**config.mk**
```make
export PLATFORM = asap7
export DESIGN_NAME = seg7_scan_decoder
export DESIGN_NICKNAME = d
export VERILOG_FILES = /design/src/rtl/seg7_scan_decoder.sv
export SDC_FILE = /design/constraint.sdc
export NUM_CORES = 1
export LEC_CHECK = 0
export BUFFER_PORTS_ARGS = -buffer_cell BUFx2_ASAP7_75t_R
export CAP_MARGIN = 30
export CORE_UTILIZATION = 55
export CORNER = TC
export CTS_CLUSTER_SIZE = 14
export DETAILED_ROUTE_END_ITERATION = 8
export PLACE_DENSITY = 0.81
export SYNTH_ARGS = -nofsm -noshare
export SYNTH_HDL_FRONTEND = slang
export SYNTH_SLANG_ARGS = --single-unit
export TNS_END_PERCENT = 100
```
**constraint.sdc**
```tcl
# times in ps, capacitances in fF
create_clock -name clk -period 558 [get_ports clk]
set_input_delay 111.6 -clock clk [delete_from_list [all_inputs] [get_ports clk]]
set_output_delay 111.6 -clock clk [all_outputs]
set_load 0.5 [all_outputs]
```
**src/rtl/seg7_scan_decoder.sv**
```systemverilog
// seg7_scan_decoder
// Recovers the digit values shown on a multiplexed 8-digit, 7-segment
// display by watching its active-low anode and segment drive lines.
// An anode/segment pair must hold for STABLE_CYCLES clocks before it is
// accepted ("committed") into the digit store, which filters out the
// ghosting that appears while the scanner switches digits.
//
// Optional feature: define SEG7_DEC_HEX_EN to also decode the hex letters
// A, b, C, d, E and F. Without it those patterns are reported as errors.

module seg7_scan_decoder #(
    parameter int unsigned STABLE_CYCLES = 4
) (
    input  logic        clk,
    input  logic        rst,
    input  logic [6:0]  seg_n,
    input  logic [7:0]  an_n,
    output logic [31:0] digits,
    output logic [7:0]  digit_valid,
    output logic        frame_done,
    output logic        err
);

    // Counter value at which the next unchanged cycle completes the hold.
    // Entering SETTLE already accounts for the first stable cycle, so the
    // commit happens on the edge where the counter steps to STABLE_CYCLES-1.
    localparam logic [7:0] CNT_LAST = 8'(STABLE_CYCLES - 32'd2);

    // Classification of a segment pattern.
    localparam logic [1:0] KIND_BAD   = 2'd0;
    localparam logic [1:0] KIND_DIGIT = 2'd1;
    localparam logic [1:0] KIND_BLANK = 2'd2;

    typedef enum logic [1:0] {
        IDLE   = 2'd0,
        SETTLE = 2'd1,
        HELD   = 2'd2
    } state_t;

    // ------------------------------------------------------------------
    // Helper functions
    // ------------------------------------------------------------------

    // True when exactly one bit of the (active-high) select vector is set.
    function automatic logic is_onehot8(input logic [7:0] sel);
        logic res;
        res = (sel != 8'h00) && ((sel & (sel - 8'd1)) == 8'h00);
        return res;
    endfunction

    // Position of the set bit of a one-hot select vector.
    function automatic logic [2:0] sel_index(input logic [7:0] sel);
        logic [2:0] idx;
        idx = 3'd0;
        for (int i = 0; i < 8; i++) begin
            if (sel[i]) begin
                idx = 3'(i);
            end else begin
                idx = idx;
            end
        end
        return idx;
    endfunction

    // Map an active-low segment pattern to {kind, value}.
    function automatic logic [5:0] decode_seg(input logic [6:0] pat);
        logic [5:0] res;
        res = {KIND_BAD, 4'h0};
        case (pat)
            7'h40:   res = {KIND_DIGIT, 4'h0};
            7'h79:   res = {KIND_DIGIT, 4'h1};
            7'h24:   res = {KIND_DIGIT, 4'h2};
            7'h30:   res = {KIND_DIGIT, 4'h3};
            7'h19:   res = {KIND_DIGIT, 4'h4};
            7'h12:   res = {KIND_DIGIT, 4'h5};
            7'h02:   res = {KIND_DIGIT, 4'h6};
            7'h78:   res = {KIND_DIGIT, 4'h7};
            7'h00:   res = {KIND_DIGIT, 4'h8};
            7'h10:   res = {KIND_DIGIT, 4'h9};
`ifdef SEG7_DEC_HEX_EN
            7'h08:   res = {KIND_DIGIT, 4'hA};
            7'h03:   res = {KIND_DIGIT, 4'hB};
            7'h46:   res = {KIND_DIGIT, 4'hC};
            7'h21:   res = {KIND_DIGIT, 4'hD};
            7'h06:   res = {KIND_DIGIT, 4'hE};
            7'h0E:   res = {KIND_DIGIT, 4'hF};
`endif
            7'h7F:   res = {KIND_BLANK, 4'h0};
            default: res = {KIND_BAD, 4'h0};
        endcase
        return res;
    endfunction

    // ------------------------------------------------------------------
    // Declarations
    // ------------------------------------------------------------------
    logic [6:0]  seg_in_r;
    logic [7:0]  an_in_r;
    logic [6:0]  pair_seg_r;
    logic [7:0]  pair_an_r;

    state_t      state_r;
    state_t      state_next_s;
    logic [7:0]  cnt_r;
    logic [7:0]  cnt_next_s;
    logic        latch_pair_s;
    logic        commit_s;

    logic        pair_changed_s;
    logic        an_onehot_s;

    logic [2:0]  commit_idx_s;
    logic [7:0]  commit_bit_s;
    logic [1:0]  commit_kind_s;
    logic [3:0]  commit_val_s;

    logic [7:0]  seen_r;
    logic [7:0]  seen_base_s;
    logic [7:0]  seen_next_s;
    logic        frame_set_s;

    logic [31:0] digits_r;
    logic [7:0]  digit_valid_r;
    logic        frame_done_r;
    logic        err_r;

    // ------------------------------------------------------------------
    // Input stage
    // ------------------------------------------------------------------

    // Register the raw display lines once; idle value is "nothing driven".
    always_ff @(posedge clk) begin
        if (rst) begin
            seg_in_r <= 7'h7F;
            an_in_r  <= 8'hFF;
        end else begin
            seg_in_r <= seg_n;
            an_in_r  <= an_n;
        end
    end

    // Pair qualification against the pair currently being timed.
    always_comb begin
        pair_changed_s = ({an_in_r, seg_in_r} != {pair_an_r, pair_seg_r});
        an_onehot_s    = is_onehot8(~an_in_r);
    end

    // ------------------------------------------------------------------
    // Stability FSM
    // ------------------------------------------------------------------

    // State, stability counter and the reference pair being timed.
    always_ff @(posedge clk) begin
        if (rst) begin
            state_r    <= IDLE;
            cnt_r      <= 8'd0;
            pair_seg_r <= 7'h7F;
            pair_an_r  <= 8'hFF;
        end else begin
            state_r <= state_next_s;
            cnt_r   <= cnt_next_s;
            if (latch_pair_s) begin
                pair_seg_r <= seg_in_r;
                pair_an_r  <= an_in_r;
            end else begin
                pair_seg_r <= pair_seg_r;
                pair_an_r  <= pair_an_r;
            end
        end
    end

    // Next-state logic: time a one-hot pair, commit it once, then wait for
    // it to change. A non-one-hot select always falls back to IDLE.
    always_comb begin
        state_next_s = state_r;
        cnt_next_s   = cnt_r;
        latch_pair_s = 1'b0;
        commit_s     = 1'b0;
        case (state_r)
            IDLE: begin
                cnt_next_s = 8'd0;
                if (an_onehot_s) begin
                    state_next_s = SETTLE;
                    latch_pair_s = 1'b1;
                end else begin
                    state_next_s = IDLE;
                end
            end
            SETTLE: begin
                if (pair_changed_s) begin
                    cnt_next_s = 8'd0;
                    if (an_onehot_s) begin
                        state_next_s = SETTLE;
                        latch_pair_s = 1'b1;
                    end else begin
                        state_next_s = IDLE;
                    end
                end else if (cnt_r == CNT_LAST) begin
                    cnt_next_s   = cnt_r + 8'd1;
                    commit_s     = 1'b1;
                    state_next_s = HELD;
                end else begin
                    cnt_next_s   = cnt_r + 8'd1;
                    state_next_s = SETTLE;
                end
            end
            HELD: begin
                if (pair_changed_s) begin
                    cnt_next_s = 8'd0;
                    if (an_onehot_s) begin
                        state_next_s = SETTLE;
                        latch_pair_s = 1'b1;
                    end else begin
                        state_next_s = IDLE;
                    end
                end else begin
                    state_next_s = HELD;
                end
            end
            default: begin
                state_next_s = IDLE;
                cnt_next_s   = 8'd0;
            end
        endcase
    end

    // ------------------------------------------------------------------
    // Commit datapath
    // ------------------------------------------------------------------

    // Decode the committed pair: which digit, and what symbol it shows.
    always_comb begin
        commit_idx_s                  = sel_index(~pair_an_r);
        commit_bit_s                  = 8'h01 << commit_idx_s;
        {commit_kind_s, commit_val_s} = decode_seg(pair_seg_r);
    end

    // Frame tracking: a full mask is cleared on the following cycle, so the
    // first commit of the next frame lands in an empty mask.
    always_comb begin
        if (seen_r == 8'hFF) begin
            seen_base_s = 8'h00;
        end else begin
            seen_base_s = seen_r;
        end
        if (commit_s) begin
            seen_next_s = seen_base_s | commit_bit_s;
        end else begin
            seen_next_s = seen_base_s;
        end
        frame_set_s = commit_s && (seen_next_s == 8'hFF);
    end

    // Seen mask and the registered frame/error pulses.
    always_ff @(posedge clk) begin
        if (rst) begin
            seen_r       <= 8'h00;
            frame_done_r <= 1'b0;
            err_r        <= 1'b0;
        end else begin
            seen_r       <= seen_next_s;
            frame_done_r <= frame_set_s;
            err_r        <= commit_s && (commit_kind_s == KIND_BAD);
        end
    end

    // Digit store: a recognised symbol is written and marked valid; blank
    // or unknown patterns only drop the valid flag.
    always_ff @(posedge clk) begin
        if (rst) begin
            digits_r      <= 32'h0000_0000;
            digit_valid_r <= 8'h00;
        end else if (commit_s) begin
            case (commit_kind_s)
                KIND_DIGIT: begin
                    digits_r[{commit_idx_s, 2'b00} +: 4] <= commit_val_s;
                    digit_valid_r[commit_idx_s]          <= 1'b1;
                end
                KIND_BLANK: begin
                    digit_valid_r[commit_idx_s] <= 1'b0;
                end
                default: begin
                    digit_valid_r[commit_idx_s] <= 1'b0;
                end
            endcase
        end else begin
            digits_r      <= digits_r;
            digit_valid_r <= digit_valid_r;
        end
    end

    assign digits      = digits_r;
    assign digit_valid = digit_valid_r;
    assign frame_done  = frame_done_r;
    assign err         = err_r;

endmodule

```
# After elaboration in Yosys (flattened, before gate mapping)
# Cells that the tools add are included.
[totals]
reg_bits = 90
latch_bits = 0
ram_bits = 0
romBits = 0
inputBits = 17
output_inout_bits = 42
mem_count = 0
[op_classes]
addsub = 3
n_mul = 0
div = 0
n_lt_le_gt_ge = 2
n_eq_ne = 18
shift = 3
muxes = 28
n_bitwise = 7
reduce_logical = 11
[ops]
columns = ["cell", "n"]
rows = [
  ["6-bit case mux with 11 select lines", 1],
  ["8-bit 2-to-1 mux", 5],
  ["32-bit bitwise mux", 1],
  ["4-bit by 7-bit variable shift with 32-bit output (first input constant)", 1],
  ["4-bit by 7-bit variable part select with 32-bit output", 1],
  ["7-bit == test (second input constant)", 4],
  ["8-bit inverter", 3],
  ["7-bit by 5-bit == test with 1-bit output (second input constant)", 3],
  ["3-bit 2-to-1 mux", 6],
  ["8-bit AND", 2],
  ["8-bit == test (second input constant)", 2],
  ["8-bit bitwise OR", 2],
  ["8-bit case mux with 2 select lines", 1],
  ["15-bit != test", 1],
  ["7-bit by 6-bit == test with 1-bit output (second input constant)", 2],
  ["8-bit by 1-bit adder with 8-bit output (second input constant)", 1],
  ["8-bit by 2-bit == test with 1-bit output (second input constant)", 1],
  ["8-bit zero test", 1],
  ["1-bit 2-to-1 mux", 8],
  ["8-bit nonzero test", 1],
  ["1-bit by 3-bit << shifter with 8-bit output (first input constant)", 1],
  ["8-bit by 1-bit subtractor with 8-bit output (second input constant)", 1],
  ["7-bit by 2-bit == test with 1-bit output (second input constant)", 1],
  ["7-bit zero test", 1],
  ["other kinds (14)", 21],
]

# Longest topological paths before layout
# Gate-level depths: netlist (run 1).
[depth]
word_depth = 15
depth_mapped = 8
mapped_depth_nobuf = 6

# Least setup slack after synthesis (run 1)
# OpenSTA, ideal clock, no wires.
[synth_timing]
path_kind = "flip-flop to flip-flop"
start = "register an_in_r[6]"
end = "register frame_done_r (netlist: frame_done)"
arrival_ps = 324.4
required_ps = 537.5
path_slack_ps = 213.1
stages_incl_launch_ff = 7
n_path_buf = 0
period_less_slack_ps = 344.9
cell_sequence = "DFFHQNx1 XOR2x2 OR4x1 OR5x2 OR5x1 AOI22x1 AND5x2"
[synth_between]
elab_chain_len = 6
[synth_rtl]
columns = ["item", "line", "text"]
rows = [
  ["start: declaration", "98", "logic [7:0] an_in_r;"],
  ["start signal: assignment", "138", "an_in_r <= an_n;"],
  ["15-bit != test (*)", "144", "pair_changed_s = ({an_in_r, seg_in_r} != {pair_an_r, pair_seg_r});"],
  ["1-bit 2-to-1 mux (*)", "190", "if (pair_changed_s) begin"],
  ["1-bit 2-to-1 mux (*)", "179", "case (state_r)"],
  ["8-bit 2-to-1 mux", "246", "if (commit_s) begin"],
  ["8-bit == test", "251", "frame_set_s = commit_s && (seen_next_s == 8'hFF);"],
  ["1-bit logical AND (*)", "251", ""],
  ["end signal: assignment", "262", "frame_done_r <= frame_set_s;"],
  ["end: declaration", "124", "logic frame_done_r;"],
]
# Every way passes the cells marked *; elsewhere a longest branch is shown, timed or not.
# A chain may end at the register's enable or synchronous reset.

# Worst setup path in the final report (run 1)
[layout_timing]
start = "register pair_seg_r[3]"
end = "register pair_seg_r[5]"
[layout_between]
elab_chain_len = 3
[layout_rtl]
columns = ["item", "line", "text"]
rows = [
  ["start: declaration", "99", "logic [6:0] pair_seg_r;"],
  ["start signal: assignment", "163", "pair_seg_r <= seg_in_r;"],
  ["start signal: assignment", "166", "pair_seg_r <= pair_seg_r;"],
  ["15-bit != test", "144", ""],
  ["1-bit 2-to-1 mux", "190", ""],
  ["1-bit case mux with 2 select lines", "179", ""],
]
# Every way passes these cells.

==> results.json, run 1 <==
{
  "finalSetupViolCount": 0,
  "dp_slack_ps": 167,
  "post_drt_via_cell_ratio": 7.08,
  "swShare_pct": 25.7,
  "first_pass_iters": 4,
  "wirelength_um": 1210,
  "final_cell_mix": "DFFHQNx1, INVx1, BUFx2",
  "drive_gt1_share_pct": 36.6,
  "finClkSkew_ps": 4.88,
  "p_comb_share_pct": 11.5,
  "pwr-share-seq_pct": 55.7,
  "syn_inst": 535,
  "whs_path_depth": 1,
  "start_kind": "flip-flop",
  "r2r_start": "pair_seg_r[3]",
  "clk_pin_slew_ps": 27,
  "status": "finished clean",
  "grt_pass1_vias": 4337,
  "final_common_cell": "DFFHQNx1",
  "ctsHtreeMaxLevel": 3,
  "fin_crit_sh_pct": 72.9,
  "syn_area_per_cell_um2": 0.129,
  "clockBufferDepth": 2,
  "drc": 0,
  "ir_worst_vdd_v": 0.00309,
  "clkSinkCount": 90,
  "clk_latency_ps": 66,
  "hold_path_end": "digits[2]",
  "fin_tns_setup_ps": 0,
  "numCtsBuffers": 9,
  "synth_top_area_share_pct": 38.0,
  "critPathLaunch": "pair_seg_r[3]",
  "power_mw": 0.360,
  "min-delay-start": "digits[2]",
  "rr_worst_depth": 6,
  "postCtsSetupRepairBufs": 0,
  "cts_tree": "done",
  "vias": 4681,
  "n_antenna_cell": 0,
  "p_int_mw": 0.267,
  "die_x_um": 13.2,
  "std_cell_rows": 41,
  "cts_resized": 0,
  "drt_iter0_markers": 115,
  "synthDistinctLibCells": 39,
  "p_per_area_nw_per_um2": 4810,
  "dpl.hpwl_um": 894,
  "hold_viol": 0,
  "hold_slack_ps": 58.1,
  "root_buffer": "BUFx4",
  "r2r_setup_slack_ps": 151,
  "area_growth_pct": 8.32,
  "power_switching_mw": 0.0926,
  "finalWeightedCongestion": 0.561,
  "fill_cells": 603,
  "max_freq_ghz": 2.46,
  "critPathCaptureType": "flip-flop",
  "grt_max_degree": 70,
  "synthTopCellsByArea": "DFFHQNx1, OA211x2, INVx1",
  "dieArea_um2": 174,
  "core_um2": 124,
  "syn-num-nets": 552,
  "crit_type": "flip-flop to flip-flop",
  "ys_ff_latch": 90,
  "syn-cell-area_um2": 69.1,
  "max_slew_margin_pct": 29.7,
  "ant_nets": 0,
  "fin_util_pct": 60.5,
  "fin_crit_ps": 407,
  "path_max_fanout": 17,
  "grt_pass1_wl_um": 1990,
  "io_buffers": 58,
  "drv_slew": 0,
  "hold_buffers": 0,
  "p_leak_nw": 70.3,
  "nets": 592,
  "fp.dieH_um": 13.2,
  "grt_setup_unrepaired": "false",
  "wl_per_cell_um": 1.83,
  "cap_violations": 0,
  "start_util_pct": 55.8,
  "yosys.area.top_type": "DFFHQNx1",
  "rr_endpoint": "pair_seg_r[5]",
  "critical_path_arrival_ps": 466,
  "setup_slack_ps": 151,
  "overflow": 0,
  "yosys_warnings": 1,
  "pin_count": 59,
  "crit_required_ps": 617,
  "seq_area_frac_synth_pct": 38.0,
  "grt_usage_pct": 8.61,
  "p_clk_share_pct": 32.8,
  "tightestPinTransition_ps": 225,
  "hp-class": "flip-flop to flip-flop"
}
worst max-delay path, cell delays in order (launching register included):
cell and delay, ps:
DFFHQNx1 93, XOR2x2 37, OR4x1 37, OR3x1 46
OA31x2 50, NAND2x1 101, AOI21x1 29
metrics by stage:
step	cell area, µm²	instances
after global routing	74.8	661
after global placement	73.0	646
after CTS	74.8	661
after detailed placement	73.0	646
final	74.8	661
after floorplan	69.1	535
worst max-delay path by stage:
stage / to / slack, ps / cells after the start
3_5_place_dp: pair_an_r[4] / 167 / 6
5_1_grt: pair_an_r[5] / 144 / 6
2_1_floorplan: frame_done / 213 / 6
6_report: pair_seg_r[5] / 151 / 6
3_3_place_gp: pair_an_r[5] / 172 / 6
4_1_cts: pair_an_r[5] / 160 / 6
cell type report:
type / count / area (µm²) / share of cell area [%]
clock buffers: 12 / 1.50 / 2.01
flip-flops and latches: 90 / 26.2 / 35.1
well taps: 82 / 2.39 / 3.20
multi-input cells: 342 / 36.9 / 49.3
inverters: 73 / 3.21 / 4.29
clock inverters: 3 / 0.262 / 0.351
repair buffers: 59 / 4.32 / 5.77
logic make-up (layout without fill, tap and decap cells):
group                    after synthesis  in the layout  synth area share [%]
AO/OA/AOI/OAI                        103            103                  17.5
XOR/XNOR                              31             31                  7.24
adder cells (fa/ha/maj)                1              1                 0.190
buffers and inverters                103            147                  8.59
flip-flops                            90             90                  38.0
AND/OR/NAND/NOR                      207            207                  28.5
registers in the layout, indices dropped and copies added, names as in the netlist, 2 cells and up:
| signal | flops |
|---|---|
| digits | 32 |
| an_in_r | 8 |
| cnt_r | 8 |
| digit_valid | 8 |
| pair_an_r | 8 |
| seen_r | 8 |
| pair_seg_r | 7 |
| seg_in_r | 7 |
| state_r | 2 |
per-layer routing:
metal  track usage, %  routed length (µm)
M2               19.0                 472
M6                  0                   0
M4               3.10                 100
M3               17.7                 612
M7                  0                   0
M5               2.11                  26
cells in the mapped netlist (all sizes together):
cell type  count
AND2          30
AND3          21
AND4          29
AND5           8
AO21          22
AO211          1
AO22           1
AO31           1
AO32           1
AOI21         17
AOI211         8
AOI22          2
BUF           30
DFFHQN        90
INV           73
MAJ            1
NAND2         29
NAND3          1
NOR2          26
NOR3           3
OA21          17
OA211         29
OA31           2
OAI21          2
OR2           22
OR3           21
OR4           13
OR5            4
XNOR2         18
XOR2          13
power by group through the flow:
stage / registers [mW] / logic [mW] / clock network [mW]
floorplan: 0.205 / 0.0415 / 0
global placement: 0.208 / 0.0405 / 0
global route: 0.201 / 0.0429 / 0.125
CTS: 0.200 / 0.0413 / 0.119
detailed placement: 0.209 / 0.0412 / 0
finish: 0.200 / 0.0415 / 0.118
(Power assumes the default switching activity.)
==> inputs of run 2 (changes only) <==
--- a/config.mk
+++ b/config.mk
@@ -5,6 +5,7 @@
 export SDC_FILE = /design/constraint.sdc
 export NUM_CORES = 1
 export LEC_CHECK = 0
+export ABC_AREA = 1
 export BUFFER_PORTS_ARGS = -buffer_cell BUFx2_ASAP7_75t_R
 export CAP_MARGIN = 30
 export CORE_UTILIZATION = 55
==> constraint.sdc (replaced) <==
# times in ps, capacitances in fF
create_clock -name clk -period 420 [get_ports clk]
set_input_delay 84 -clock clk [delete_from_list [all_inputs] [get_ports clk]]
set_output_delay 84 -clock clk [all_outputs]
set_load 0.5 [all_outputs]
==> results.json, run 2 <==
{
  "syn-cell-area_um2": 71.5,
  "grt_pass1_vias": 4376,
  "ir_worst_vdd_v": 0.00268,
  "crit_required_ps": 473,
  "pin_count": 59,
  "min-delay-start": "an_n[0]",
  "max_slew_margin_pct": 58.9,
  "drv_slew": 0,
  "std_cell_rows": 41,
  "dpl.hpwl_um": 906,
  "hold_buffers": 0,
  "finalWeightedCongestion": 0.547,
  "critPathLaunch": "pair_seg_r[1]",
  "wl_m2_um": 466,
  "synthDistinctLibCells": 35,
  "drc": 0,
  "p_clk_share_pct": 31.6,
  "cts_tree": "done",
  "p_comb_share_pct": 17.2,
  "final_common_cell": "DFFHQNx1",
  "synth_top_area_share_pct": 36.7,
  "status": "finished clean",
  "ctsHtreeMaxLevel": 3,
  "cap_violations": 0,
  "finalInstanceArea_um2": 79.1,
  "grt_setup_unrepaired": "false",
  "root_buffer": "BUFx4",
  "drive_gt1_share_pct": 31.8,
  "yosysMostFrequentCell": "DFFHQNx1",
  "start_util_pct": 57.0,
  "largest_reg_flops": 32,
  "routed-wl-m4_um": 77,
  "core_um2": 126,
  "clkSinkCount": 90,
  "fin_crit_ps": 365,
  "fp.dieH_um": 13.4,
  "p_leak_nw": 70.9,
  "overflow": 0,
  "numCtsBuffers": 9,
  "hold_viol": 0,
  "p_per_area_nw_per_um2": 6690,
  "vias": 4400,
  "clk_pin_slew_ps": 27,
  "seq_area_frac_synth_pct": 36.7,
  "first_pass_iters": 3,
  "grt_max_degree": 61,
  "yosys.area.top_type": "DFFHQNx1",
  "critPathCaptureType": "flip-flop",
  "post-place-cells": 692,
  "p_int_mw": 0.383,
  "cts_resized": 0,
  "area_growth_pct": 10.5,
  "final_cell_mix": "DFFHQNx1, INVx1, NAND2x1, BUFx2",
  "finalSetupViolCount": 0,
  "syn-num-nets": 581,
  "path_max_fanout": 12,
  "io_buffers": 58,
  "pwr-share-seq_pct": 51.2,
  "fin_tns_setup_ps": 0,
  "wl_per_cell_um": 1.60,
  "syn_area_per_cell_um2": 0.127,
  "ys_ff_latch": 90,
  "ant_nets": 0,
  "tightestPinTransition_ps": 131,
  "route.m3.wl_um": 557,
  "fin_util_pct": 63.0,
  "fin_crit_sh_pct": 87.0,
  "n_antenna_cell": 0,
  "drt_iter0_markers": 55,
  "grt_usage_pct": 8.33,
  "post_drt_via_cell_ratio": 6.22,
  "postCtsSetupRepairBufs": 0,
  "syn_inst": 564,
  "max_freq_ghz": 2.74,
  "die_x_um": 13.4,
  "placed_area_um2": 77.1,
  "power_switching_mw": 0.146,
  "start_kind": "flip-flop",
  "hp-class": "input port to flip-flop",
  "r2r_start": "pair_seg_r[1]",
  "grt_pass1_wl_um": 1950,
  "crit_type": "flip-flop to flip-flop",
  "ys.flop_type": "DFFHQNx1",
  "synthTopCellsByArea": "DFFHQNx1, AOI21x1, NAND2x1",
  "wirelength_um": 1130,
  "final-instance-count-excl-fill": 707,
  "swShare_pct": 27.6,
  "critical_path_arrival_ps": 419,
  "dieArea_um2": 180,
  "async_reset_ff_share_pct": 0,
  "hold_slack_ps": 36.8,
  "clk_latency_ps": 66,
  "netlist_top_cells_count": "DFFHQNx1, INVx1, NAND2x1",
  "finClkSkew_ps": 4.43,
  "clockBufferDepth": 2,
  "yosys_warnings": 1,
  "nets": 638
}
[run 2: cell types whose count changed after synthesis, sizes merged, moves of 9 or more]
cell   delta
AND2      +9
AND4     -25
AO21      -9
AOI21    +34
BUF      -14
INV       +9
NAND2    +51
NAND3    +11
NOR2     +40
OA211    -29
OAI21    +20
OR3      -17
OR4       -9
XOR2     -10
[run 2: stage by stage]
step           power, mW  setup slack (ps)
2_1_floorplan      0.363              88.0
3_3_place_gp       0.371              63.3
3_5_place_dp       0.373              56.4
4_1_cts            0.531              56.9
5_1_grt            0.544              38.4
6_report           0.529              54.6
[run 2: final timing paths]
path	end	slack, ps	depth (start not counted)
worst min register to register	cnt_r[7]	57	1
worst max register to register	digits[20]	55	9
worst max-delay path	digits[20]	55	9
worst min-delay path	an_in_r[0]	37	2
[run 2: power by group through the flow]
| stage | Combinational (mW) | Sequential (mW) | Clock, mW |
|---|---|---|---|
| final | 0.0907 | 0.271 | 0.167 |
| after global routing | 0.0952 | 0.272 | 0.177 |
| after CTS | 0.0909 | 0.271 | 0.169 |
| after detailed placement | 0.0908 | 0.282 | 0 |
| after global placement | 0.0897 | 0.281 | 0 |
| after floorplan | 0.0836 | 0.280 | 0 |
[run 2: routing by layer]
| metal | part of all wire (%) | vias to the layer above | GRT usage [%] |
|---|---|---|---|
| M6 | 0 | 0 | 0 |
| M3 | 49 | 159 | 16.8 |
| M1 | - | 1869 | - |
| M5 | 2.5 | 0 | 2.49 |
| M7 | 0 | - | 0 |
| M4 | 6.8 | 33 | 2.94 |
| M2 | 41 | 2339 | 18.4 |
[run 2: critical path: stages, from the launching register on]
cell      delay (ps)
DFFHQNx1          70
AND2x2            33
AND3x2            41
NAND2x1           14
NAND2x1           21
NOR2x2            21
NAND3x2           54
NAND2x1           47
AND2x2            35
NOR2x1            11
[run 2: layout make-up]
| cell class | count | area [µm²] |
|---|---|---|
| inverter | 82 | 3.67 |
| tap | 82 | 2.39 |
| timing repair buffer | 62 | 4.75 |
| clock buffer | 15 | 1.94 |
| fill | 692 | 46.5 |
| sequential | 90 | 26.2 |
| multi-input combinational | 376 | 40.1 |
[run 2: logic make-up after synthesis]
| group | Yosys count | synth area share (%) |
|---|---|---|
| buffers and inverters | 98 | 7.30 |
| AOI/OAI and AO/OA | 101 | 15.9 |
| and+or+nand+nor | 260 | 36.7 |
| xor gates and xnor gates | 15 | 3.42 |
| DFF | 90 | 36.7 |
==> inputs of run 3 (changes only) <==
--- a/config.mk
+++ b/config.mk
@@ -8,11 +8,11 @@
 export ABC_AREA = 1
 export BUFFER_PORTS_ARGS = -buffer_cell BUFx2_ASAP7_75t_R
 export CAP_MARGIN = 30
-export CORE_UTILIZATION = 55
+export CORE_UTILIZATION = 54
 export CORNER = TC
 export CTS_CLUSTER_SIZE = 14
 export DETAILED_ROUTE_END_ITERATION = 8
-export PLACE_DENSITY = 0.81
+export PLACE_DENSITY = 0.83
 export SYNTH_ARGS = -nofsm -noshare
 export SYNTH_HDL_FRONTEND = slang
 export SYNTH_SLANG_ARGS = --single-unit
==> constraint.sdc (replaced) <==
# times in ps, capacitances in fF
create_clock -name clk -period 330 [get_ports clk]
set_input_delay 66 -clock clk [delete_from_list [all_inputs] [get_ports clk]]
set_output_delay 66 -clock clk [all_outputs]
set_load 0.5 [all_outputs]
==> results.json, run 3 (synthesis gave the netlist of run 2 again) <==
{
  "path_max_fanout": 8,
  "regArea_um2": 26.3,
  "crit_type": "flip-flop to flip-flop",
  "clk_latency_ps": 65,
  "rr_worst_depth": 9,
  "final_cell_mix": "DFFHQNx1, INVx1, NAND2x1, BUFx2",
  "whs_path_depth": 2,
  "hold_buffers": 0,
  "fin_tns_setup_ps": 0,
  "path_delay_family": "simple AND/OR/NAND/NOR gates",
  "cts_tree": "done",
  "ant_nets": 0,
  "area_growth_pct": 16.1,
  "fp.dieH_um": 13.5,
  "clockBufferDepth": 2,
  "drive_gt1_share_pct": 36.6,
  "placed_area_um2": 80.5,
  "dieArea_um2": 182,
  "critPathCaptureType": "flip-flop",
  "p_comb_share_pct": 19.2,
  "largest_reg_flops": 32,
  "cap_violations": 0,
  "hold_slack_ps": 19.9,
  "critical_path_arrival_ps": 373,
  "grt_pass1_wl_um": 1960,
  "dpl.hpwl_um": 949,
  "slowest_stage": "DFFHQNx1",
  "power_switching_mw": 0.188,
  "p_per_area_nw_per_um2": 8270,
  "pwr-share-seq_pct": 49.8,
  "max_slew_margin_pct": 77.2,
  "fin_crit_ps": 320,
  "max_freq_ghz": 3.12,
  "grt_pass1_vias": 4521,
  "hp-class": "input port to flip-flop",
  "nets": 679,
  "die_x_um": 13.5,
  "final_common_cell": "DFFHQNx1",
  "crit_required_ps": 383,
  "start_kind": "flip-flop",
  "ir_worst_vdd_v": 0.00320,
  "n_antenna_cell": 0,
  "wl_m2_um": 451,
  "routed-wl-m4_um": 94,
  "finalSetupViolCount": 0,
  "ctsHtreeMaxLevel": 3,
  "p_clk_share_pct": 31.0,
  "overflow": 0,
  "start_util_pct": 55.1,
  "hold_viol": 0,
  "numCtsBuffers": 9,
  "swShare_pct": 27.4,
  "post_drt_via_cell_ratio": 6.16,
  "pin_count": 59,
  "vias": 4623,
  "critPathBufInv": 2,
  "fin_crit_sh_pct": 97.0,
  "finClkSkew_ps": 4.28,
  "cp_cell_sequence": "BUFx3 > AND3x1 > AND3x1 > AOI21x1 > NAND3x2 > BUFx3 > NAND2x2 > AND2x2 > NOR2x1",
  "clk_pin_slew_ps": 25,
  "worst_path_largest_cell_delay_ps": 64,
  "root_buffer": "BUFx4",
  "std_cell_rows": 42,
  "first_pass_iters": 2,
  "wl_per_cell_um": 1.53,
  "core_um2": 130,
  "cp.depth": 9,
  "route.m3.wl_um": 581,
  "io_buffers": 58,
  "drv_slew": 0,
  "wirelength_um": 1150,
  "tightestPinTransition_ps": 73.0,
  "finalWeightedCongestion": 0.551,
  "status": "finished clean",
  "drc": 0,
  "p_int_mw": 0.499,
  "multi_input_area_um2": 40.2,
  "grt_max_degree": 26,
  "grt_usage_pct": 8.21,
  "p_leak_nw": 78.8,
  "grt_setup_unrepaired": "true",
  "fill_cells": 680,
  "finalInstanceArea_um2": 83.1,
  "drt_iter0_markers": 99,
  "clkSinkCount": 90
}
-- run 3: timing repair --
item                       in CTS  in global routing
setup buffers                   1                  4
pin swaps                       1                 13
setup endpoints to repair       9                 39
cloned                          0                  0
resized for setup               0                  4
-- run 3: cell type report --
class | instances | area share [%]
flip-flops and latches | 90 | 31.6
multi-input cells | 376 | 48.4
inverters | 82 | 4.44
well taps | 84 | 2.95
clock buffers | 16 | 2.37
repair buffers | 103 | 10.3
-- run 3: power groups by stage --
stage | registers (mW) | clock network [mW] | logic (mW)
detailed placement | 0.356 | 0 | 0.128
global placement | 0.356 | 0 | 0.127
global route | 0.343 | 0.224 | 0.138
CTS | 0.342 | 0.214 | 0.130
finish | 0.342 | 0.213 | 0.132
floorplan | 0.356 | 0 | 0.106
-- run 3: layer usage --
layer	global-route usage, %	part of all wire [%]	up-vias
M2	17.9	39	2454
M5	2.05	2.0	0
M7	0	0	-
M4	2.85	8.2	29
M3	17.1	50	186
M1	-	-	1954
M6	0	0	0
-- run 3: final timing paths --
check | from | to | slack (ps)
worst max-delay path | pair_seg_r[3] | digits[29] | 10
worst min-delay path | an_n[3] | an_in_r[3] | 20
worst max register to register | pair_seg_r[3] | digits[29] | 10
worst min register to register | cnt_r[7] | cnt_r[7] | 57
-- run 3: per-stage QoR --
step	setup slack, ps	std cells	util [%]	total power, mW
final	9.92	751	64.0	0.687
after global routing	-3.05	751	64.0	0.705
after CTS	3.80	747	63.6	0.686
after detailed placement	-0.290	730	62.0	0.484
after global placement	2.60	730	62.0	0.483
after floorplan	-1.75	564	-	0.462
